===== src/rtl/cache_refill_ctrl_16.sv =====
// Line-refill responder for the 16-word direct-mapped cache: write-through store, 4-word burst read, fill strobes.
// Optional critical-word-first burst ordering is enabled by defining REFILL_CWF_EN.
module cache_refill_ctrl_16 #(
    parameter int WIDTH = 32,
    parameter int MEM_SIZE = 32,
    parameter int CACHE_SIZE = 16,
    localparam int AW = $clog2(MEM_SIZE),
    localparam int IW = $clog2(CACHE_SIZE / 4),
    localparam int TW = AW - IW - 2
) (
    input  logic             clk,
    input  logic             rst,
    input  logic             req_valid,
    input  logic             req_write,
    input  logic [AW-1:0]    req_addr,
    input  logic [WIDTH-1:0] req_wdata,
    output logic             req_ready,
    output logic             stall,
    output logic [AW-1:0]    mem_addr,
    output logic             mem_rd,
    output logic             mem_wr,
    output logic [WIDTH-1:0] mem_wdata,
    input  logic [WIDTH-1:0] mem_rdata,
    output logic             fill_valid,
    output logic [TW-1:0]    fill_tag,
    output logic [IW-1:0]    fill_index,
    output logic [1:0]       fill_offset,
    output logic [WIDTH-1:0] fill_data,
    output logic             fill_done
);

`ifdef REFILL_CWF_EN
    localparam bit CWF = 1'b1;
`else
    localparam bit CWF = 1'b0;
`endif

    typedef enum logic [1:0] {
        IDLE  = 2'd0,
        WRITE = 2'd1,
        READ  = 2'd2,
        DRAIN = 2'd3
    } state_t;

    state_t            state_r;
    logic [AW-3:0]     line_r;
    logic [1:0]        start_r;
    logic [1:0]        k_r;
    logic              req_ready_r;
    logic              stall_r;
    logic [AW-1:0]     mem_addr_r;
    logic              mem_rd_r;
    logic              mem_wr_r;
    logic [WIDTH-1:0]  mem_wdata_r;
    logic              fill_valid_r;
    logic [1:0]        fill_offset_r;
    logic              fill_done_r;
    logic [1:0]        req_start_s;

    assign req_start_s = CWF ? req_addr[1:0] : 2'b00;

    // Transaction FSM with all outputs registered; the fill pipe is a one-cycle copy of the read issue.
    always_ff @(posedge clk) begin
        if (rst) begin
            state_r       <= IDLE;
            line_r        <= {(AW-2){1'b0}};
            start_r       <= 2'b00;
            k_r           <= 2'b00;
            req_ready_r   <= 1'b0;
            stall_r       <= 1'b0;
            mem_addr_r    <= {AW{1'b0}};
            mem_rd_r      <= 1'b0;
            mem_wr_r      <= 1'b0;
            mem_wdata_r   <= {WIDTH{1'b0}};
            fill_valid_r  <= 1'b0;
            fill_offset_r <= 2'b00;
            fill_done_r   <= 1'b0;
        end else begin
            fill_valid_r  <= mem_rd_r;
            fill_offset_r <= mem_rd_r ? mem_addr_r[1:0] : 2'b00;
            fill_done_r   <= 1'b0;
            case (state_r)
                IDLE: begin
                    mem_rd_r    <= 1'b0;
                    mem_wr_r    <= 1'b0;
                    mem_addr_r  <= {AW{1'b0}};
                    mem_wdata_r <= {WIDTH{1'b0}};
                    k_r         <= 2'b00;
                    if (req_ready_r && req_valid) begin
                        line_r      <= req_addr[AW-1:2];
                        start_r     <= req_start_s;
                        req_ready_r <= 1'b0;
                        stall_r     <= 1'b1;
                        if (req_write) begin
                            state_r     <= WRITE;
                            mem_wr_r    <= 1'b1;
                            mem_addr_r  <= req_addr;
                            mem_wdata_r <= req_wdata;
                        end else begin
                            state_r    <= READ;
                            mem_rd_r   <= 1'b1;
                            mem_addr_r <= {req_addr[AW-1:2], req_start_s};
                        end
                    end else begin
                        req_ready_r <= 1'b1;
                        stall_r     <= 1'b0;
                    end
                end
                WRITE: begin
                    state_r     <= READ;
                    mem_wr_r    <= 1'b0;
                    mem_wdata_r <= {WIDTH{1'b0}};
                    mem_rd_r    <= 1'b1;
                    mem_addr_r  <= {line_r, start_r};
                    k_r         <= 2'b00;
                end
                READ: begin
                    if (k_r == 2'd3) begin
                        state_r     <= DRAIN;
                        mem_rd_r    <= 1'b0;
                        mem_addr_r  <= {AW{1'b0}};
                        k_r         <= 2'b00;
                        fill_done_r <= 1'b1;
                    end else begin
                        // Offset arithmetic is 2 bits wide so the burst wraps inside the line.
                        k_r        <= k_r + 2'd1;
                        mem_addr_r <= {line_r, start_r + k_r + 2'd1};
                    end
                end
                DRAIN: begin
                    state_r     <= IDLE;
                    stall_r     <= 1'b0;
                    req_ready_r <= 1'b1;
                end
                default: begin
                    state_r     <= IDLE;
                    stall_r     <= 1'b0;
                    req_ready_r <= 1'b0;
                    mem_rd_r    <= 1'b0;
                    mem_wr_r    <= 1'b0;
                    mem_addr_r  <= {AW{1'b0}};
                    mem_wdata_r <= {WIDTH{1'b0}};
                    k_r         <= 2'b00;
                end
            endcase
        end
    end

    assign req_ready   = req_ready_r;
    assign stall       = stall_r;
    assign mem_addr    = mem_addr_r;
    assign mem_rd      = mem_rd_r;
    assign mem_wr      = mem_wr_r;
    assign mem_wdata   = mem_wdata_r;
    assign fill_valid  = fill_valid_r;
    assign fill_offset = fill_offset_r;
    assign fill_done   = fill_done_r;
    assign fill_tag    = line_r[AW-3 -: TW];
    assign fill_index  = line_r[IW-1:0];
    assign fill_data   = mem_rdata;

endmodule


===== config.mk =====
export PLATFORM = asap7
export DESIGN_NAME = cache_refill_ctrl_16
export DESIGN_NICKNAME = d
export VERILOG_FILES = /design/src/rtl/cache_refill_ctrl_16.sv
export SDC_FILE = /design/constraint.sdc
export NUM_CORES = 1
export LEC_CHECK = 0
export BUFFER_PORTS_ARGS = -buffer_cell BUFx2_ASAP7_75t_R
export CORE_ASPECT_RATIO = 1.2
export CORE_MARGIN = 1
export CORE_UTILIZATION = 35
export CORNER = WC
export CTS_BUF_LIST = BUFx8_ASAP7_75t_R
export DETAILED_ROUTE_END_ITERATION = 8
export HOLD_SLACK_MARGIN = 6.0
export PLACE_DENSITY = 0.73
export SYNTH_ARGS = -nofsm -noshare
export SYNTH_HDL_FRONTEND = slang
export SYNTH_SLANG_ARGS = --single-unit

===== constraint.sdc =====
# times in ps, capacitances in fF
create_clock -name clk -period 330 [get_ports clk]
set_clock_uncertainty 10 [all_clocks]
set_input_delay 16.5 -clock clk [delete_from_list [all_inputs] [get_ports clk]]
set_output_delay 16.5 -clock clk [all_outputs]
set_load 10 [all_outputs]

===== asap7_excerpts/config.mk =====
# From asap7/config.mk (excerpt)
# A value set with ?= is a default, which the design's own settings replace.
export DONT_USE_CELLS          = *x1p*_ASAP7* *xp*_ASAP7*
export DONT_USE_CELLS          += SDF* ICG*
export MIN_ROUTING_LAYER       ?= M2
export MIN_CLK_ROUTING_LAYER   ?= M4
export MAX_ROUTING_LAYER       ?= M7

===== asap7_excerpts/tech.lef =====
# From asap7/lef/asap7_tech_1x_201209.lef (excerpt)
LAYER M1
  TYPE ROUTING ;
  DIRECTION VERTICAL ;
  PITCH 0.036 ;
  WIDTH 0.018 ;
END M1
LAYER M2
  TYPE ROUTING ;
  DIRECTION HORIZONTAL ;
  WIDTH 0.018 ;
  PITCH 0.045 0.036 ;
END M2
LAYER M3
  TYPE ROUTING ;
  DIRECTION VERTICAL ;
  PITCH 0.036 ;
  WIDTH 0.018 ;
END M3
LAYER M4
  TYPE ROUTING ;
  DIRECTION HORIZONTAL ;
  PITCH 0.048 ;
  WIDTH 0.024 ;
END M4
LAYER M5
  TYPE ROUTING ;
  DIRECTION VERTICAL ;
  PITCH 0.048 ;
  WIDTH 0.024 ;
END M5
LAYER M6
  TYPE ROUTING ;
  DIRECTION HORIZONTAL ;
  PITCH 0.064 ;
  WIDTH 0.032 ;
END M6
LAYER M7
  TYPE ROUTING ;
  DIRECTION VERTICAL ;
  PITCH 0.064 ;
  WIDTH 0.032 ;
  TYPE ROUTING ;
  DIRECTION VERTICAL ;
END M7
# From asap7/lef/asap7sc7p5t_28_R_1x_220121a.lef (excerpt)
SITE asap7sc7p5t
  CLASS CORE ;
  SIZE 0.054 BY 0.270 ;
END asap7sc7p5t

===== asap7_excerpts/setRC.tcl =====
# From asap7/setRC.tcl (excerpt)
# kohm/um and fF/um, for estimates until the routed wires are extracted.
set_layer_rc -layer M2 -resistance 4.62311E-02 -capacitance 1.84542E-01
set_layer_rc -layer M3 -resistance 3.63251E-02 -capacitance 1.53955E-01
set_layer_rc -layer M4 -resistance 2.03083E-02 -capacitance 1.89434E-01
set_layer_rc -layer M5 -resistance 1.93005E-02 -capacitance 1.71593E-01
set_layer_rc -layer M6 -resistance 1.18619E-02 -capacitance 1.76146E-01
set_layer_rc -layer M7 -resistance 1.25311E-02 -capacitance 1.47030E-01
set_wire_rc -signal -resistance 3.23151E-02 -capacitance 1.73323E-01
set_wire_rc -clock -resistance 5.13971E-02 -capacitance 1.44549E-01

===== asap7_excerpts/cells.lib =====
/* Excerpt of the cell library that the flow read, with its values unchanged. It holds, for a
   selection of cell families, the type with the most total area after synthesis of run 1. It also
   covers part of the worst setup path after layout of run 1. Delay tables are given for some arcs
   of that path, cut to the rows and columns near its slews and loads. Where several tables fit an
   arc's edges, the slowest sets its delay; tables that set no delay on this path are left out.
   Further tables are examples, with their first few index points only. Units and nominal
   conditions, the same in each file, are given once. Other cells, attributes and tables are
   omitted. */
/* asap7/lib/NLDM/asap7sc7p5t_AO_RVT_SS_nldm_211120.lib.gz */
library (asap7sc7p5t_AO_RVT_SS_nldm_211120) {
  delay_model : table_lookup;
  capacitive_load_unit (1,ff);
  leakage_power_unit : "1pW";
  time_unit : "1ps";
  voltage_unit : "1V";
  input_threshold_pct_fall : 50;
  input_threshold_pct_rise : 50;
  nom_temperature : 100;
  nom_voltage : 0.63;
  output_threshold_pct_fall : 50;
  output_threshold_pct_rise : 50;
  slew_lower_threshold_pct_fall : 10;
  slew_lower_threshold_pct_rise : 10;
  slew_upper_threshold_pct_fall : 90;
  slew_upper_threshold_pct_rise : 90;
  operating_conditions (PVT_0P63V_100C) {
    process : 1;
    temperature : 100;
    voltage : 0.63;
  }
  lu_table_template (delay_template_7x7_x1) {
    variable_1 : input_net_transition;
    variable_2 : total_output_net_capacitance;
  }
  cell (AO22x1_ASAP7_75t_R) {
    area : 0.13122;
    pin (Y) {
      direction : output;
      function : "(A1 * A2) + (B1 * B2)";
      timing () {
        related_pin : "B1";
        timing_sense : positive_unate;
        timing_type : combinational;
        when : "(!A1 * A2 * B2)";
        cell_rise (delay_template_7x7_x1) {
          index_1 ("20, 40, 80");
          index_2 ("0.72, 1.44");
          values ( \
            "33.4205, 39.0667", \
            "38.2289, 43.9043", \
            "45.7891, 51.6421" \
          );
        }
      }
    }
    pin (A1) {
      direction : input;
      capacitance : 0.347415;
      rise_capacitance : 0.347415;
      fall_capacitance : 0.346017;
    }
    pin (A2) {
      direction : input;
      capacitance : 0.380679;
      rise_capacitance : 0.378304;
      fall_capacitance : 0.380679;
    }
    pin (B1) {
      direction : input;
      capacitance : 0.36981;
      rise_capacitance : 0.36981;
      fall_capacitance : 0.365026;
    }
    pin (B2) {
      direction : input;
      capacitance : 0.395381;
      rise_capacitance : 0.395381;
      fall_capacitance : 0.395198;
    }
  }
  cell (AO22x2_ASAP7_75t_R) {
    area : 0.1458;
    leakage_power () {
      value : 2634.74;
    }
    pin (Y) {
      direction : output;
      function : "(A1 * A2) + (B1 * B2)";
    }
    pin (A1) {
      direction : input;
      capacitance : 0.470834;
      rise_capacitance : 0.470834;
      fall_capacitance : 0.46931;
    }
    pin (A2) {
      direction : input;
      capacitance : 0.516788;
      rise_capacitance : 0.513191;
      fall_capacitance : 0.516788;
    }
    pin (B1) {
      direction : input;
      capacitance : 0.504317;
      rise_capacitance : 0.504317;
      fall_capacitance : 0.497997;
    }
    pin (B2) {
      direction : input;
      capacitance : 0.543511;
      rise_capacitance : 0.543511;
      fall_capacitance : 0.543232;
    }
  }
}
/* asap7/lib/NLDM/asap7sc7p5t_INVBUF_RVT_SS_nldm_220122.lib.gz */
library (asap7sc7p5t_INVBUF_RVT_SS_nldm_211120) {
  lu_table_template (delay_template_7x7_x1) {
    variable_1 : input_net_transition;
    variable_2 : total_output_net_capacitance;
  }
  cell (BUFx2_ASAP7_75t_R) {
    area : 0.0729;
    leakage_power () {
      value : 1885.9;
    }
    pin (Y) {
      direction : output;
      function : "A";
    }
    pin (A) {
      direction : input;
      capacitance : 0.5065;
      rise_capacitance : 0.5065;
      fall_capacitance : 0.506375;
    }
  }
  cell (BUFx6f_ASAP7_75t_R) {
    area : 0.1458;
    pin (Y) {
      direction : output;
      function : "A";
      timing () {
        related_pin : "A";
        timing_sense : positive_unate;
        timing_type : combinational;
        cell_rise (delay_template_7x7_x1) {
          index_1 ("20, 40");
          index_2 ("11.52, 23.04, 46.08");
          values ( \
            "36.5101, 49.2132, 74.2049", \
            "43.1712, 55.8653, 80.8319" \
          );
        }
      }
    }
    pin (A) {
      direction : input;
      capacitance : 1.11924;
      rise_capacitance : 1.11924;
      fall_capacitance : 1.11802;
    }
  }
  cell (INVx1_ASAP7_75t_R) {
    area : 0.04374;
    leakage_power () {
      value : 707.158;
    }
    pin (Y) {
      direction : output;
      function : "!A";
    }
    pin (A) {
      direction : input;
      capacitance : 0.578766;
      rise_capacitance : 0.578766;
      fall_capacitance : 0.578112;
    }
  }
}
/* asap7/lib/NLDM/asap7sc7p5t_SEQ_RVT_SS_nldm_220123.lib */
library (asap7sc7p5t_SEQ_RVT_SS_nldm_220123) {
  lu_table_template (delay_template_7x7) {
    variable_1 : input_net_transition;
    variable_2 : total_output_net_capacitance;
  }
  power_lut_template (passive_power_template_7x1) {
    variable_1 : input_transition_time;
  }
  cell (DFFHQNx1_ASAP7_75t_R) {
    area : 0.2916;
    leakage_power () {
      value : 3148.24;
    }
    pin (QN) {
      direction : output;
      function : "IQN";
      timing () {
        related_pin : "CLK";
        timing_sense : non_unate;
        timing_type : rising_edge;
        cell_rise (delay_template_7x7) {
          index_1 ("20, 40");
          index_2 ("0.72, 1.44, 2.88");
          values ( \
            "74.3807, 82.0118, 94.5251", \
            "81.1795, 88.81, 101.323" \
          );
        }
      }
    }
    pin (CLK) {
      direction : input;
      capacitance : 0.446638;
      rise_capacitance : 0.446567;
      fall_capacitance : 0.446638;
      internal_power () {
        when : "(!D * !QN)";
        fall_power (passive_power_template_7x1) {
          index_1 ("5, 10, 20");
          values ( \
            "0.451302, 0.449199, 0.445102" \
          );
        }
      }
    }
    pin (D) {
      direction : input;
      capacitance : 0.524726;
      rise_capacitance : 0.524726;
      fall_capacitance : 0.518657;
    }
    ff (IQN,IQNN) {
      clocked_on : "CLK";
      next_state : "!D";
    }
  }
}
/* asap7/lib/NLDM/asap7sc7p5t_SIMPLE_RVT_SS_nldm_211120.lib.gz */
library (asap7sc7p5t_SIMPLE_RVT_SS_nldm_211120) {
  lu_table_template (delay_template_7x7_x1) {
    variable_1 : input_net_transition;
    variable_2 : total_output_net_capacitance;
  }
  power_lut_template (power_template_7x7_x1) {
    variable_1 : input_transition_time;
    variable_2 : total_output_net_capacitance;
  }
  cell (AND2x2_ASAP7_75t_R) {
    area : 0.08748;
    pin (Y) {
      direction : output;
      function : "(A * B)";
      timing () {
        related_pin : "B";
        timing_sense : positive_unate;
        timing_type : combinational;
        cell_rise (delay_template_7x7_x1) {
          index_1 ("10, 20, 40");
          index_2 ("1.44, 2.88");
          values ( \
            "29.6422, 35.3243", \
            "32.8624, 38.5289", \
            "39.1545, 44.7979" \
          );
        }
      }
    }
    pin (A) {
      direction : input;
      capacitance : 0.447496;
      rise_capacitance : 0.447496;
      fall_capacitance : 0.437154;
    }
    pin (B) {
      direction : input;
      capacitance : 0.490388;
      rise_capacitance : 0.489888;
      fall_capacitance : 0.490388;
    }
  }
  cell (AND2x4_ASAP7_75t_R) {
    area : 0.1458;
    leakage_power () {
      value : 4516.92;
    }
    pin (Y) {
      direction : output;
      function : "(A * B)";
      timing () {
        related_pin : "B";
        timing_sense : positive_unate;
        timing_type : combinational;
        cell_rise (delay_template_7x7_x1) {
          index_1 ("40, 80");
          index_2 ("2.88, 5.76, 11.52");
          values ( \
            "37.8685, 43.4613, 53.421", \
            "46.6679, 52.425, 62.5623" \
          );
        }
      }
      internal_power () {
        related_pin : "B";
        rise_power (power_template_7x7_x1) {
          index_1 ("5, 10");
          index_2 ("2.88, 5.76, 11.52");
          values ( \
            "0.264799, 0.27618, 0.286419", \
            "0.260932, 0.271949, 0.282344" \
          );
        }
      }
    }
    pin (A) {
      direction : input;
      capacitance : 0.952813;
      rise_capacitance : 0.952813;
      fall_capacitance : 0.933266;
    }
    pin (B) {
      direction : input;
      capacitance : 0.914873;
      rise_capacitance : 0.914334;
      fall_capacitance : 0.914873;
    }
  }
  cell (AND4x2_ASAP7_75t_R) {
    area : 0.11664;
    pin (Y) {
      direction : output;
      function : "(A * B * C * D)";
      timing () {
        related_pin : "D";
        timing_sense : positive_unate;
        timing_type : combinational;
        cell_rise (delay_template_7x7_x1) {
          index_1 ("10, 20, 40");
          index_2 ("1.44, 2.88");
          values ( \
            "53.3875, 60.7908", \
            "55.3168, 62.7108", \
            "58.718, 66.1273" \
          );
        }
      }
    }
    pin (A) {
      direction : input;
      capacitance : 0.551918;
      rise_capacitance : 0.551509;
      fall_capacitance : 0.551918;
    }
    pin (B) {
      direction : input;
      capacitance : 0.510145;
      rise_capacitance : 0.510145;
      fall_capacitance : 0.500609;
    }
    pin (C) {
      direction : input;
      capacitance : 0.506516;
      rise_capacitance : 0.506516;
      fall_capacitance : 0.496073;
    }
    pin (D) {
      direction : input;
      capacitance : 0.524189;
      rise_capacitance : 0.524189;
      fall_capacitance : 0.512559;
    }
  }
}

# --- Word level (Yosys, flattened, before mapping) ---
# Index checks and enable logic that the tools add are counted.
classes:
  add_sub_neg: 1
  n_mux: 25
  bitwise: 2
  n_reduce_logical: 12
  n_eq_ne: 6
op_table:
  columns: ["cell", "count"]
  rows:
  - ["32-bit 2-to-1 mux", 2]
  - ["32-bit one-hot mux with 2 select lines", 1]
  - ["5-bit one-hot mux with 3 select lines", 1]
  - ["2-bit 2-to-1 mux", 5]
  - ["5-bit 2-to-1 mux", 2]
  - ["1-bit 2-to-1 mux", 8]
  - ["2-bit one-hot mux with 4 select lines", 1]
  - ["2-bit equality test (second input constant)", 3]
  - ["1-bit one-hot mux with 2 select lines", 3]
  - ["2-bit AND reduction", 3]
  - ["2-bit nonzero test", 3]
  - ["2-bit OR reduction", 3]
  - ["2-bit != test (second input constant)", 2]
  - ["2-bit one-hot mux with 2 select lines", 1]
  - ["1-bit one-hot mux with 3 select lines", 1]
  - ["3-bit nonzero test", 1]
  - ["2-bit by 1-bit adder with 2-bit output (second input constant)", 1]
  - ["2-bit by 1-bit equality test with 1-bit output (second input constant)", 1]
  - ["2-bit logical NOT", 1]
  - ["1-bit inverter", 2]
  - ["1-bit logical AND", 1]
word_totals:
  register_bits: 52
  out_inout_bits: 80
  inputBits: 73
  word_cells: 58

# --- Depth between registers and ports, before layout ---
# Gate-level depths: netlist of run 1.
logic_depth:
  ltp_word: 3
  depth_mapped: 6
  ltp_nobuf: 4

# --- Least setup slack after synthesis of run 1 ---
# OpenSTA, ideal clock, no wires.
synth_path:
  kind: "register to register"
  startpoint: "register req_ready_r, in the netlist req_ready"
  endpoint: "register mem_wdata_r[10], in the netlist mem_wdata[10]"
  arrival_time_ps: 335.6
  slack_ps: -43.4
  path_buffers: 1
  stages_incl_launch_ff: 6
  path_cell_list: "DFFHQNx1 > INVx2 > AND4x2 > BUFx6f > AO22x2 > AND2x4"
synth_via:
  elab_chain_len: 3
synth_lines:
  columns: ["item", "line_no", "rtl"]
  rows:
  - ["start, declared", "49", "logic req_ready_r;"]
  - ["start signal, assigned", "69", "req_ready_r <= 1'b0;"]
  - ["start signal, assigned", "92", "req_ready_r <= 1'b0;"]
  - ["start signal, assigned", "105", "req_ready_r <= 1'b1;"]
  - ["1-bit logical AND", "89", "if (req_ready_r && req_valid) begin"]
  - ["32-bit 2-to-1 mux", "89", null]
  - ["32-bit one-hot mux with 2 select lines", "82", "case (state_r)"]
  - ["end signal, assigned", "87", "mem_wdata_r <= {WIDTH{1'b0}};"]
  - ["end signal, assigned", "98", "mem_wdata_r <= req_wdata;"]
  - ["end signal, assigned", "112", "mem_wdata_r <= {WIDTH{1'b0}};"]
  - ["end, declared", "54", "logic [WIDTH-1:0] mem_wdata_r;"]
# No other way between the ends.
# A chain may end at the register's enable or synchronous reset.

# --- Worst setup path after layout of run 1 ---
layout_path:
  startpoint: "register state_r[0]"
  endpoint: "register mem_wdata_r[2], in the netlist mem_wdata[2]"
layout_via:
  elab_chain_len: 2
  elab_cells_between_ends: 4
layout_lines:
  columns: ["item", "line_no", "rtl"]
  rows:
  - ["start, declared", "45", "state_t state_r;"]
  - ["start signal, assigned", "65", "state_r <= IDLE;"]
  - ["start signal, assigned", "95", "state_r <= WRITE;"]
  - ["start signal, assigned", "100", "state_r <= READ;"]
  - ["2-bit by 1-bit equality test with 1-bit output / 2-bit logical NOT (equally long branches)", "82", null]
  - ["32-bit one-hot mux with 2 select lines / 2-bit nonzero test (equally long branches)", null, null]
  - ["end signal, assigned", "74", "mem_wdata_r <= {WIDTH{1'b0}};"]
  - ["end signal, assigned", "87", null]
  - ["end signal, assigned", "98", null]
# Parallel ways exist; a longest one is shown, timed or not.

# --- Use of the excerpt's cells after synthesis of run 1 ---
synth_cell_usage:
  columns: ["lib_cell", "count", "total_area_um2"]
  rows:
  - ["DFFHQNx1", 52, 15.163]
  - ["AND2x4", 30, 4.374]
  - ["AO22x2", 29, 4.228]
  - ["BUFx2", 46, 3.353]
  - ["INVx1", 54, 2.362]
  - ["BUFx6f", 6, 0.875]
  - ["AND2x2", 6, 0.525]
  - ["AO22x1", 3, 0.394]
  - ["AND4x2", 1, 0.117]
  - ["other types (18)", 60, 6.138]
  - ["total", 287, 37.529]

# --- Cell delays on the worst setup path of the routed design of run 1 ---
# With extracted wires. A load is pins plus wire; the timer also models wire resistance, so a delay can differ from the table's value at that load.
layout_path_start:
  kind: "register to register"
  launch_clk_at_ps: 69.2
layout_path_arcs:
  columns: ["lib_cell", "pins", "edge_in_out", "input_wire_delay_ps", "in_slew_ps", "fanout", "load_fF", "cell_delay_ps"]
  rows:
  - ["DFFHQNx1", "CLK -> QN", "rise -> rise", 0.0, 26.2, 2, 2.22, 90.9]
  - ["AND2x4", "B -> Y", "rise -> rise", 0.1, 50.3, 2, 1.12, 36.7]
  - ["AND4x2", "D -> Y", "rise -> rise", 0.1, 13.0, 2, 2.39, 58.8]
  - ["BUFx6f", "A -> Y", "rise -> rise", 0.2, 33.2, 19, 11.68, 39.6]
  - ["AO22x1", "B1 -> Y", "rise -> rise", 3.9, 37.8, 1, 0.60, 36.8]
  - ["AND2x2", "B -> Y", "rise -> rise", 0.1, 18.1, 1, 0.58, 28.9]
layout_path_end:
  arrival_time_ps: 365.0
  t_required_ps: 372.0
  slack_ps: 6.9

==> results.md, run 1 <==
Logic synthesis:
- The dominant register cell in the synthesized netlist is DFFHQNx1_ASAP7_75t_R.
- The number of warning messages in the yosys log is 1.
- The proportion of netlist area held by the largest area contributor is 40.4%.
- Summing the areas of all xor and xnor instances in the mapped netlist gives 0.855% of the synthesized area.
- After Yosys synthesis, and, or, nand and nor cells account for about a fifth of the synthesized area.
- Sorting the synthesized cells by area gives the leading types as DFFHQNx1_ASAP7_75t_R 40%, AND2x4_ASAP7_75t_R 12%, AO22x2_ASAP7_75t_R 11%, BUFx2_ASAP7_75t_R 8.9%, INVx1_ASAP7_75t_R 6.3%.
- After Yosys synthesis, full adders, half adders and majority gates account for 0% of the synthesized area.
- The largest total area in the synthesized netlist belongs to DFFHQNx1_ASAP7_75t_R.
- The commonest cells after synthesis are 54 x INVx1_ASAP7_75t_R, 52 x DFFHQNx1_ASAP7_75t_R, 46 x BUFx2_ASAP7_75t_R.
- The post-synthesis async set-or-reset flop share is 0%.
- The most frequently used cell type in the post-synthesis netlist is INVx1_ASAP7_75t_R.
- The average cell area after synthesis is 0.131 um^2.
- The sequential area share after synthesis is between 40 and 50%.
- The number of different library cells used by synthesis comes to 27.
- The cell area that synthesis handed to floorplanning was around 38 um^2.
- Summing the areas of all compound-gate instances in the mapped netlist gives 19.3% of the synthesized area.
- The main combinational cell family by area after synthesis is simple AND/OR/NAND/NOR gates.
- The total nets after synthesis is 360.
- The gate count of the mapped netlist is 287.
- Counting flops and latches in the post-synthesis netlist gives 52.

Pwr:
- Power spread over the standard cell area amounts to 6540 mW/mm^2.
- For this design the static power due to leakage is around 0.72 uW.
- IR analysis of the VDD net gives a maximum drop of 2.19 mV.

Layout:
- The total number of nets in the final design is 459.
- The number of filler cells placed in the layout is 480.
- From synthesis to final layout, the design area changed by 27.0%.
- The fraction of layout cells with a size suffix above 1 is 61.8%.
- After routing the design area is between 40 and 50 um^2.
- 0 antenna diodes ended up in the layout.

STA:
- Setup repair after global routing could not meet its margin everywhere.
- The final count of pins violating max slew is 0.
- The final-layout setup total negative slack is 0 ps.
- Setup violations remaining at the end of the flow were counted as 0.
- The post-layout minimum cycle time is 323 ps.
- The slew at the pin closest to its max-slew limit is 92.7 ps.
- The worst slew margin relative to its limit is between 70% and 80%.
- The worst path uses 97.9% of the clock period.
- The maximum clock rate is ~3.1 GHz.
- The total count of hold-check failures in the final report is 0.

Clocking:
- The buffer depth of the longest clock path is 2.
- The total number of H-tree levels is 2.
- Counting the buffers created by CTS gives 5.
- The clock-pin slew on the worst setup and hold paths is 26 ps.
- The cell chosen for the clock root is BUFx8_ASAP7_75t_R.
- TritonCTS built the clock tree.
- The later pin in the worst-skew pair is clocked with a latency of approximately 69 ps.
- The TritonCTS sink count is 52.
- The number of buffers added for setup after CTS is 0.

Place:
- The final HPWL from detailed placement is 545 um.
- The final weighted congestion in routability-driven placement is 0.519.
- The instance area at placement is 43.7 um^2.
- The count of buffers added on input and output ports is 88.

Global routing:
- The via count of the first global-routing pass is 2,667.
- The total routing resource utilization after global routing is 5.89%.
- The first global-routing pass estimated between 1000 and 1500 um of wire.
- The maximum number of pins on one net before global-route repair is 22.
- Global routing finished with a remaining overflow of 0.

Floorplanning:
- The core box area is 104 um^2.
- In this run the horizontal extent of the chip is 11.5 um.
- The top-level port count is roughly 150.
- The initial core utilization is 36.1%.
- The floorplan has 41 rows.
- The chip height is ~13 um.
- The overall die area is 153 um^2.

Drt:
- The total iterations of the first detailed-routing run is 3.
- Wires add up to just over 700 um.
- In this run the remaining antenna-violating nets after routing total 0.
- After detailed routing, the average wire length per cell comes to 1.54 um.
- The ratio of routed vias to standard cells is 5.63.
- The detailed-route DRC error count is 0.
- For this block, the initial DRC count from the detailed router was 52.
- The final route contains around 2.6k vias.

Hold path:
- The worst hold path class is primary input to flip-flop.

Outcome:
- The run finished with clean final reports.

Critical path:
- The required time of the critical path is 372 ps.
- The worst setup path is launched from a flip-flop.
- The largest fanout of any net on the critical path is 19.
- The category of the critical setup timing path is flip-flop to flip-flop.
- Data on the critical path arrives at its endpoint at between 300 and 400 ps.
- The category of the worst setup path capture point is a flip-flop.

Job:
- The tool flagged a number of max-cap violations equal to 0.
==> cell usage in the layout, fill, tap and decap left out <==
cell,n
OAI21x1_ASAP7_75t_R,1
OR3x1_ASAP7_75t_R,5
INVx2_ASAP7_75t_R,3
AND3x1_ASAP7_75t_R,5
OA211x2_ASAP7_75t_R,11
NAND2x1_ASAP7_75t_R,10
BUFx8_ASAP7_75t_R,5
AND4x2_ASAP7_75t_R,1
INVx3_ASAP7_75t_R,2
DFFHQNx1_ASAP7_75t_R,52
AO32x1_ASAP7_75t_R,1
OA21x2_ASAP7_75t_R,1
AO21x1_ASAP7_75t_R,8
BUFx2_ASAP7_75t_R,137
AND4x1_ASAP7_75t_R,2
OR2x2_ASAP7_75t_R,1
AND2x2_ASAP7_75t_R,6
AOI221x1_ASAP7_75t_R,1
NOR2x1_ASAP7_75t_R,5
BUFx3_ASAP7_75t_R,1
INVx1_ASAP7_75t_R,54
XOR2x2_ASAP7_75t_R,2
AO22x2_ASAP7_75t_R,29
AO22x1_ASAP7_75t_R,3
OR3x2_ASAP7_75t_R,1
BUFx6f_ASAP7_75t_R,8
AOI21x1_ASAP7_75t_R,1
NOR2x2_ASAP7_75t_R,1
AND2x4_ASAP7_75t_R,30
==> state kept, by name, summed over array words and instances, names as in the netlist, 2 cells and up <==
signal / flops
fill_offset: 2
k_r: 2
line_r: 3
mem_addr: 5
mem_wdata: 32
state_r: 2
==> metal layers <==
metal | global-route usage [%] | wire length, um | up-vias
M4 | 3.08 | 79 | 99
M6 | 0.242 | 1 | 0
M5 | 3.20 | 56 | 12
M2 | 11.6 | 262 | 1307
M7 | 0 | 0 | -
M3 | 11.1 | 320 | 154
M1 | - | - | 1068
==> cell families after synthesis <==
kind of cell           after synthesis
buffers and inverters              110
AND/OR/NAND/NOR                     67
AO/OA/AOI/OAI                       56
flip-flops                          52
XOR/XNOR                             2
==> through the flow <==
| stage | hold slack (ps) | util, % | power (uW) | setup WS [ps] | cells |
|---|---|---|---|---|---|
| 6_report | 8.06 | 45.8 | 312 | 6.93 | 469 |
| 5_1_grt | 7.14 | 45.8 | 321 | -2.68 | 469 |
| 4_1_cts | 6.25 | 45.8 | 315 | 5.89 | 469 |
| 3_5_place_dp | 23.2 | 42.0 | 222 | 5.11 | 421 |
| 3_3_place_gp | 23.2 | 42.0 | 222 | 6.79 | 421 |
| 2_1_floorplan | 20.7 | - | 232 | -29.0 | 287 |
==> path summary, 6_finish.rpt <==
check                                  from           end  slack [ps]  cells after the start
worst max register to register   state_r[0]  mem_wdata[2]           7                      5
worst min register to register  mem_addr[4]   mem_addr[4]          81                      1
worst min-delay path            req_addr[4]   mem_addr[4]           8                      4
worst max-delay path             state_r[0]  mem_wdata[2]           7                      5
==> layout make-up <==
class	instances	area (um^2)	share of cell area, %
clock buffers	5	0.875	1.83
clock inverters	3	0.175	0.367
inverters	56	2.51	5.26
multi-input cells	125	15.3	32.1
flip-flops and latches	52	15.2	31.8
well taps	82	2.39	5.02
repair buffers	146	11.2	23.6
==> where the power goes <==
part / internal (uW) / switching, uW / total [uW]
Sequential: 154 / 2.90 / 157
Combinational: 29.2 / 36.3 / 66.1
Clock: 42.6 / 46.6 / 89.1
==> worst max-delay path, stage by stage (launching register included) <==
cell	delay, ps
DFFHQNx1_ASAP7_75t_R	91
AND2x4_ASAP7_75t_R	37
AND4x2_ASAP7_75t_R	59
BUFx6f_ASAP7_75t_R	40
AO22x1_ASAP7_75t_R	37
AND2x2_ASAP7_75t_R	29
==> what timing repair did <==
action | CTS | global route
hold endpoints to repair | 40 | 0
gates resized for setup | 0 | 1
hold buffers | 40 | 0
setup endpoints to repair | 0 | 2
(Power assumes the default switching activity.)
==> inputs of run 2 (changes only) <==
PLACE_DENSITY = 0.78   (was 0.73)
==> results.md, run 2 (synthesized netlist as in run 1, its figures left out) <==
Place:
- The final HPWL from detailed placement is 551 um (+1.1%).
- The number of buffer cells added on primary ports was 88 (unchanged).
- The final weighted congestion in routability-driven placement is 0.520 (+0.12%).

Critical path:
- The worst register-to-register path ends at mem_wdata[0].
- The worst setup path is of the flip-flop to flip-flop kind.
- The delay of the slowest cell on the worst path came to 91 ps (about the same).
- The required time of the critical path was 371 ps (about the same).
- The worst setup slack for register-to-register paths is 4 ps (-3 ps).
- The signal on the critical path passes through AND2x4 -> AND4x2 -> BUFx6f -> AO22x1 -> AND2x2.
- The total buffers and inverters traversed by the critical path is 1 (unchanged).
- The largest fanout of any net on the critical path is 19 (unchanged).
- The startpoint identified for the worst register-to-register timing path is state_r[0].
- The number of cells on the worst reg-to-reg path is 5 (unchanged).
- For this design, the slowest cell found on the critical path is DFFHQNx1_ASAP7_75t_R.
- The worst setup path is captured at a flip-flop.
- The kind of cell with the highest combined delay on the critical path is simple AND/OR/NAND/NOR gates.
- STA classifies the critical path startpoint as a flip-flop.
- The critical path data arrival time is 367 ps (+2 ps).

Hold path:
- The number of cells on the worst hold path was 4 (unchanged).
- The min-delay analysis places its worst path in the category primary input to flip-flop.
- The path with the worst hold slack has its endpoint at mem_addr[4].
- The beginning of the worst hold path is req_addr[4].

STA:
- The worst slew margin relative to its limit is 62.1% (-9.0 points).
- The number of failing setup endpoints in the final timing report is 0 (unchanged).
- The post-layout minimum cycle time is 326 ps (+2.99 ps).
- The final-layout setup total negative slack is 0 ps (unchanged).
- The total count of hold-check failures in the final report was 0 (unchanged).
- Setup repair after global routing could not meet its margin everywhere.
- The final count of pins violating max slew is 0 (unchanged).
- The slew at the pin closest to its max-slew limit came to 121 ps (+28.7 ps).
- The maximum clock rate is 3.07 GHz (-0.92%).
- The share of the clock period used by the worst path after layout is 98.8% (+0.91 points).

Pwr:
- The worst IR drop on VDD is 2.78 mV (+27%).
- The total power divided by cell area came to 6570 mW/mm^2 (+0.39%).
- The overall power after layout is 311 uW (-0.16%).
- The leakage power is 0.711 uW (-0.93%).

Drt:
- The post-route antenna net violation count came to 0 (unchanged).
- The ratio of routed vias to standard cells is 5.67 (+0.73%).
- The detailed-route DRC error count is 0 (unchanged).
- The count of routing violations after the opening detailed-route iteration is 48 (-7.7%).
- The total iterations of the first detailed-routing run came to 2 (-1).
- The total length of routed wires is 764 um (+6.1%).
- The routed length per instance is 1.64 um (+6.6%).
- The via count is 2,648 (+0.30%).

Layout:
- The number of flip-flops under the largest register name was 32 (unchanged).
- The fraction of layout cells with a size suffix above 1 is 61.6% (-0.20 points).
- The total number of nets in the final design was 457 (-0.44%).
- The total inserted antenna cells is 0 (unchanged).
- From synthesis to final layout, the design area changed by 26.3%.
- The library cells used most frequently in the layout, excluding fill and tap cells, are 135 x BUFx2_ASAP7_75t_R, 54 x INVx1_ASAP7_75t_R, 52 x DFFHQNx1_ASAP7_75t_R.
- The number of filler cells placed in the layout is 471 (-1.9%).
- The most frequent standard cell in the layout excluding fill and tap cells is BUFx2_ASAP7_75t_R.

Clocking:
- The latest clock arrival within the worst-skew pair is 70 ps (about the same).
- The buffer depth of the longest clock path is 2 (unchanged).
- The number of buffers added for setup after CTS was 0 (unchanged).
- The total number of H-tree levels came to 2 (unchanged).
- Clock tree synthesis selected as its root buffer the cell BUFx8_ASAP7_75t_R.
- TritonCTS built the clock tree.
- The number of buffers inserted during clock tree synthesis came to 5 (unchanged).
- The clock-pin slew on the worst setup and hold paths is 28 ps (+2 ps).
- The TritonCTS sink count was 52 (unchanged).

Floorplanning:
- The top-level port count is 153 (unchanged).
- The die width came to 11.5 um (unchanged).
- The core box area is 104 um^2 (unchanged).
- The count of standard-cell rows was 41 (unchanged).
- The initial core utilization came to 36.1% (unchanged).
- The chip height is 13.3 um (unchanged).
- The overall die area came to 153 um^2 (unchanged).

Global routing:
- The via count of the first global-routing pass came to 2,619 (-1.8%).
- The total global routing overflow was 0 (unchanged).
- The total routing resource utilization after global routing is 6.06% (+0.17 points).
- The global-route wire length before repair is 1210 um (+1.8%).
- The maximum number of pins on one net before global-route repair is 21 (-4.5%).

Job:
- The number of max-cap violations is 0 (unchanged).

Outcome:
- The run finished with clean final reports.
==> run 2: cell types whose count changed in the layout (fill, tap and decap cells not counted) <==
cell	change
BUFx2_ASAP7_75t_R	-2
BUFx3_ASAP7_75t_R	+2
BUFx6f_ASAP7_75t_R	-2
==> run 2: worst max-delay path by stage <==
stage                from             to  slack (ps)  cells after the start
2_1_floorplan   req_ready  mem_wdata[23]         -29                      5
3_3_place_gp   state_r[0]   mem_wdata[1]           9                      5
3_5_place_dp   state_r[1]         mem_rd           4                      5
4_1_cts        state_r[1]         mem_rd           4                      5
5_1_grt        state_r[0]   mem_wdata[0]        -0.4                      5
6_report       state_r[0]   mem_wdata[0]           4                      5
==> run 2: metal layers <==
layer  GRT usage, %  up-vias  routed length [um]
M4             2.40       87                  63
M7                0        -                   0
M3             12.4      153                 367
M2             12.1     1330                 279
M5             2.56       14                  51
M1                -     1064                   -
M6            0.283        0                   2
==> run 2: area by class of cell <==
| cell class | count | area [um^2] | share of cell area, % |
|---|---|---|---|
| clock buffers | 5 | 0.875 | 1.85 |
| repair buffers | 144 | 11.0 | 23.2 |
| well taps | 82 | 2.39 | 5.04 |
| multi-input cells | 125 | 15.3 | 32.3 |
| flip-flops and latches | 52 | 15.2 | 32.0 |
| clock inverters | 3 | 0.175 | 0.369 |
| inverters | 56 | 2.51 | 5.29 |
==> run 2: worst reg2reg max path, delay by kind of cell (launching register included) <==
| kind | cells | stage delay, ps |
|---|---|---|
| AOI/OAI and AO/OA | 1 | 39 |
| buffers and inverters | 1 | 40 |
| DFF | 1 | 91 |
| and+or+nand+nor | 3 | 126 |
==> run 2: timing repair <==
item / 4_1_cts / 5_1_grt
endpoints found under the hold margin: 40 / 0
gates resized for setup: 0 / 1
endpoints found under the setup margin: 0 / 4
hold buffers: 40 / 0
==> run 2: where the power goes <==
group          total, uW  internal, uW  leakage [uW]  switching, uW
registers            157           154         0.134           2.88
logic               65.6          28.5         0.559           36.5
clock network       89.2          42.6        0.0186           46.6
==> run 2: metrics by stage <==
stage / instances / worst slack (ps) / hold slack (ps) / instance area [um^2] / utilization (%)
global placement: 420 / 8.71 / 23.2 / 43.5 / 41.8
global route: 467 / -0.412 / 10.1 / 47.4 / 45.6
CTS: 468 / 4.17 / 7.42 / 47.5 / 45.6
finish: 467 / 3.94 / 7.85 / 47.4 / 45.6
floorplan: 287 / -29.0 / 20.7 / 37.5 / -
detailed placement: 420 / 4.18 / 23.2 / 43.5 / 41.8
==> inputs of run 3 (changes only) <==
BUFFER_PORTS_ARGS = -buffer_cell BUFx4_ASAP7_75t_R   (was -buffer_cell BUFx2_ASAP7_75t_R)
==> results.md, run 3 (synthesized netlist as in run 1, its figures left out) <==
Pwr:
- The part of the power in combinational logic is 22.2% (+1.1 points).
- The leakage power is 0.825 uW (+16%).
- The relative contribution of sequential cells to total power was 48.5% (-1.8 points).
- The worst IR drop on VDD is 2.33 mV (-16%).
- The switching power of the nets came to 85.1 uW (-1.1%).
- The total power divided by cell area was 6470 mW/mm^2 (-1.5%).
- The cell-internal power came to 238 uW (+5.8%).
- The overall power after layout was 324 uW (+3.9%).
- The switching fraction of total power is 26.3% (-1.3 points).
- The clock network power share is 29.4% (+0.8 points).

Critical path:
- The worst setup slack for register-to-register paths was -1 ps (-5 ps).
- The largest fanout of any net on the critical path was 19 (unchanged).
- The kind of cell with the highest combined delay on the critical path is simple AND/OR/NAND/NOR gates.
- The critical path data arrival time is 373 ps (+6 ps).
- The startpoint type of the worst setup path is a flip-flop.
- The delay of the slowest cell on the worst path is 97 ps (+6 ps).
- The launching point of the worst reg2reg path is state_r[1].
- The slowest stage of the critical path belongs to the cell DFFHQNx1_ASAP7_75t_R.
- The required time of the critical path is 372 ps (about the same).
- Traced cell by cell, the critical path runs through AND2x4 -> AND4x2 -> BUFx6f -> AO22x1 -> AND2x2.
- The endpoint identified for the worst register-to-register timing path is mem_wdata[2].
- The category of the critical setup timing path is flip-flop to flip-flop.
- The category of the worst setup path capture point is a flip-flop.
- The total buffers and inverters traversed by the critical path is 1 (unchanged).
- The total number of cells along the worst setup path is 5 (unchanged).
- The number of cells on the worst reg-to-reg path is 5 (unchanged).

Layout:
- The top cell types in the final layout, fill and taps aside, are 88 x BUFx4_ASAP7_75t_R, 55 x INVx1_ASAP7_75t_R, 52 x DFFHQNx1_ASAP7_75t_R.
- The area of combinational cells with multiple inputs is 15.3 um^2 (unchanged).
- The most frequent standard cell in the layout excluding fill and tap cells is BUFx4_ASAP7_75t_R.
- The cell area after layout came to 50.0 um^2 (+5.5%).
- The number of standard cells in the layout, taps in and fillers out is 467 (unchanged).
- The total number of nets in the final design came to 457 (unchanged).
- The fraction of layout cells with a size suffix above 1 was 61.3% (-0.26 points).
- The synthesis-to-finish area growth is 33.3%.
- The total inserted antenna cells is 0 (unchanged).
- The area taken by flip-flops and latches was 15.2 um^2 (unchanged).
- The number of flip-flops under the largest register name came to 32 (unchanged).
- The number of filler cells placed in the layout was 490 (+4.0%).

Place:
- The final weighted congestion in routability-driven placement is 0.517 (-0.54%).
- The final HPWL from detailed placement is 541 um (-1.9%).
- The number of buffer cells added on primary ports came to 88 (unchanged).
- The instance area at placement is 46.0 um^2 (+5.6%).
- The number of cells after detailed placement came to 419 (-0.24%).

STA:
- The post-layout minimum cycle time is 331 ps (+4.97 ps).
- The share of the clock period used by the worst path after layout is 100% (+1.5 points).
- The final count of pins violating max slew is 0 (unchanged).
- The number of failing setup endpoints in the final timing report is 2 (+2).
- The worst slew margin relative to its limit was 66.5% (+4.5 points).
- The least setup slack across all paths after layout is -1.02 ps (-4.97 ps).
- Setup repair after global routing could not meet its margin everywhere.
- The maximum clock rate is 3.02 GHz (-1.5%).
- The slew at the pin closest to its max-slew limit was 107 ps (-14.3 ps).
- The total count of hold-check failures in the final report is 0 (unchanged).

Drt:
- The routed length on M3 came to 348 um (-5.2%).
- The routed wire length on M4 is 70 um (+11%).
- The count of routing violations after the opening detailed-route iteration was 55 (+15%).
- The ratio of routed vias to standard cells was 5.70 (+0.45%).
- The total iterations of the first detailed-routing run is 2 (unchanged).
- The total length of routed wires came to 751 um (-1.7%).
- The detailed-route DRC error count is 0 (unchanged).
- The post-route antenna net violation count is 0 (unchanged).
- The M2 wire length is 275 um (-1.4%).
- The routed length per instance was 1.61 um (-1.7%).
- The via count came to 2,660 (+0.45%).

Job:
- The number of max-cap violations is 0 (unchanged).

Clocking:
- The number of buffers inserted during clock tree synthesis is 5 (unchanged).
- The TritonCTS sink count came to 52 (unchanged).
- The total number of H-tree levels is 2 (unchanged).
- TritonCTS built the clock tree.
- The number of buffers added for setup after CTS is 0 (unchanged).
- The clock-pin slew on the worst setup and hold paths is 27 ps (about the same).
- The buffer depth of the longest clock path is 2 (unchanged).
- The latest clock arrival within the worst-skew pair came to 70 ps (about the same).
- The cell chosen for the clock root is BUFx8_ASAP7_75t_R.

Global routing:
- The via count of the first global-routing pass is 2,620 (+0.038%).
- The global-route wire length before repair came to 1190 um (-1.7%).
- The total routing resource utilization after global routing is 5.92% (-0.13 points).
- The total global routing overflow is 0 (unchanged).
- The maximum number of pins on one net before global-route repair came to 29 (+38%).

Hold path:
- The capture endpoint of the worst hold path is fill_offset[1].
- The startpoint identified for the worst hold timing path is rst.
- The number of cells on the worst hold path came to 4 (unchanged).
- The worst hold path class is primary input to flip-flop.

Floorplanning:
- The top-level port count is 153 (unchanged).
- The overall die area is 153 um^2 (unchanged).
- The core box area is 104 um^2 (unchanged).
- The chip height is 13.3 um (unchanged).
- The count of standard-cell rows is 41 (unchanged).
- The initial core utilization is 36.1% (unchanged).
- The die width came to 11.5 um (unchanged).

Outcome:
- The final reports fail on negative setup slack.
- The run finished, with violations left.
## run 3: power groups by stage
stage               Combinational, uW  Clock [uW]  Sequential, uW
finish                           71.8        95.1             157
global route                     74.2         101             157
CTS                              72.0        97.2             157
detailed placement               65.2           0             162
global placement                 65.0           0             162
floorplan                        69.7           0             162
## run 3: timing repair
action / in CTS / in global routing
cloned: 0 / 0
endpoints found under the setup margin: 3 / 36
endpoints found under the hold margin: 42 / 0
pin swaps: 0 / 1
hold buffers: 40 / 0
gates resized for setup: 0 / 1
## run 3: how the worst max path moves through the flow
| stage | startpoint | endpoint |
|---|---|---|
| 6_report | state_r[1] | mem_wdata[2] |
| 2_1_floorplan | req_ready | mem_wdata[23] |
| 4_1_cts | state_r[1] | mem_wdata[2] |
| 5_1_grt | state_r[1] | mem_wdata[2] |
| 3_5_place_dp | state_r[1] | mem_addr[0] |
| 3_3_place_gp | state_r[1] | mem_rd |
## run 3: layout make-up
type / instances / area share [%]
clock inverters: 2 / 0.175
flip-flops and latches: 52 / 30.3
clock buffers: 6 / 2.10
well taps: 82 / 4.78
inverters: 56 / 5.01
multi-input cells: 125 / 30.6
repair buffers: 144 / 27.0
## run 3: metrics by stage
step	hold slack [ps]	util [%]	setup TNS [ps]	setup slack [ps]
floorplan	20.7	-	-878	-29.0
global placement	23.2	44.2	0	4.08
detailed placement	23.2	44.2	-5.24	-2.26
CTS	6.55	48.1	-3.17	-1.16
global route	6.13	48.1	-113	-9.76
finish	7.57	48.1	-1.34	-1.02
## run 3: per-layer routing
metal  up-vias  share of wire (%)  GRT usage (%)
M3         165                 46           11.7
M2        1322                 37           12.1
M1        1064                  -              -
M6           0               0.27          0.283
M4          95                9.3           2.46
M5          14                7.1           2.67
M7           -                  0              0
## run 3: tightest hold or removal path, delay by kind of cell
kind / cells / cell delay [ps]
buffers and inverters: 3 / 66
AND/OR/NAND/NOR: 1 / 26
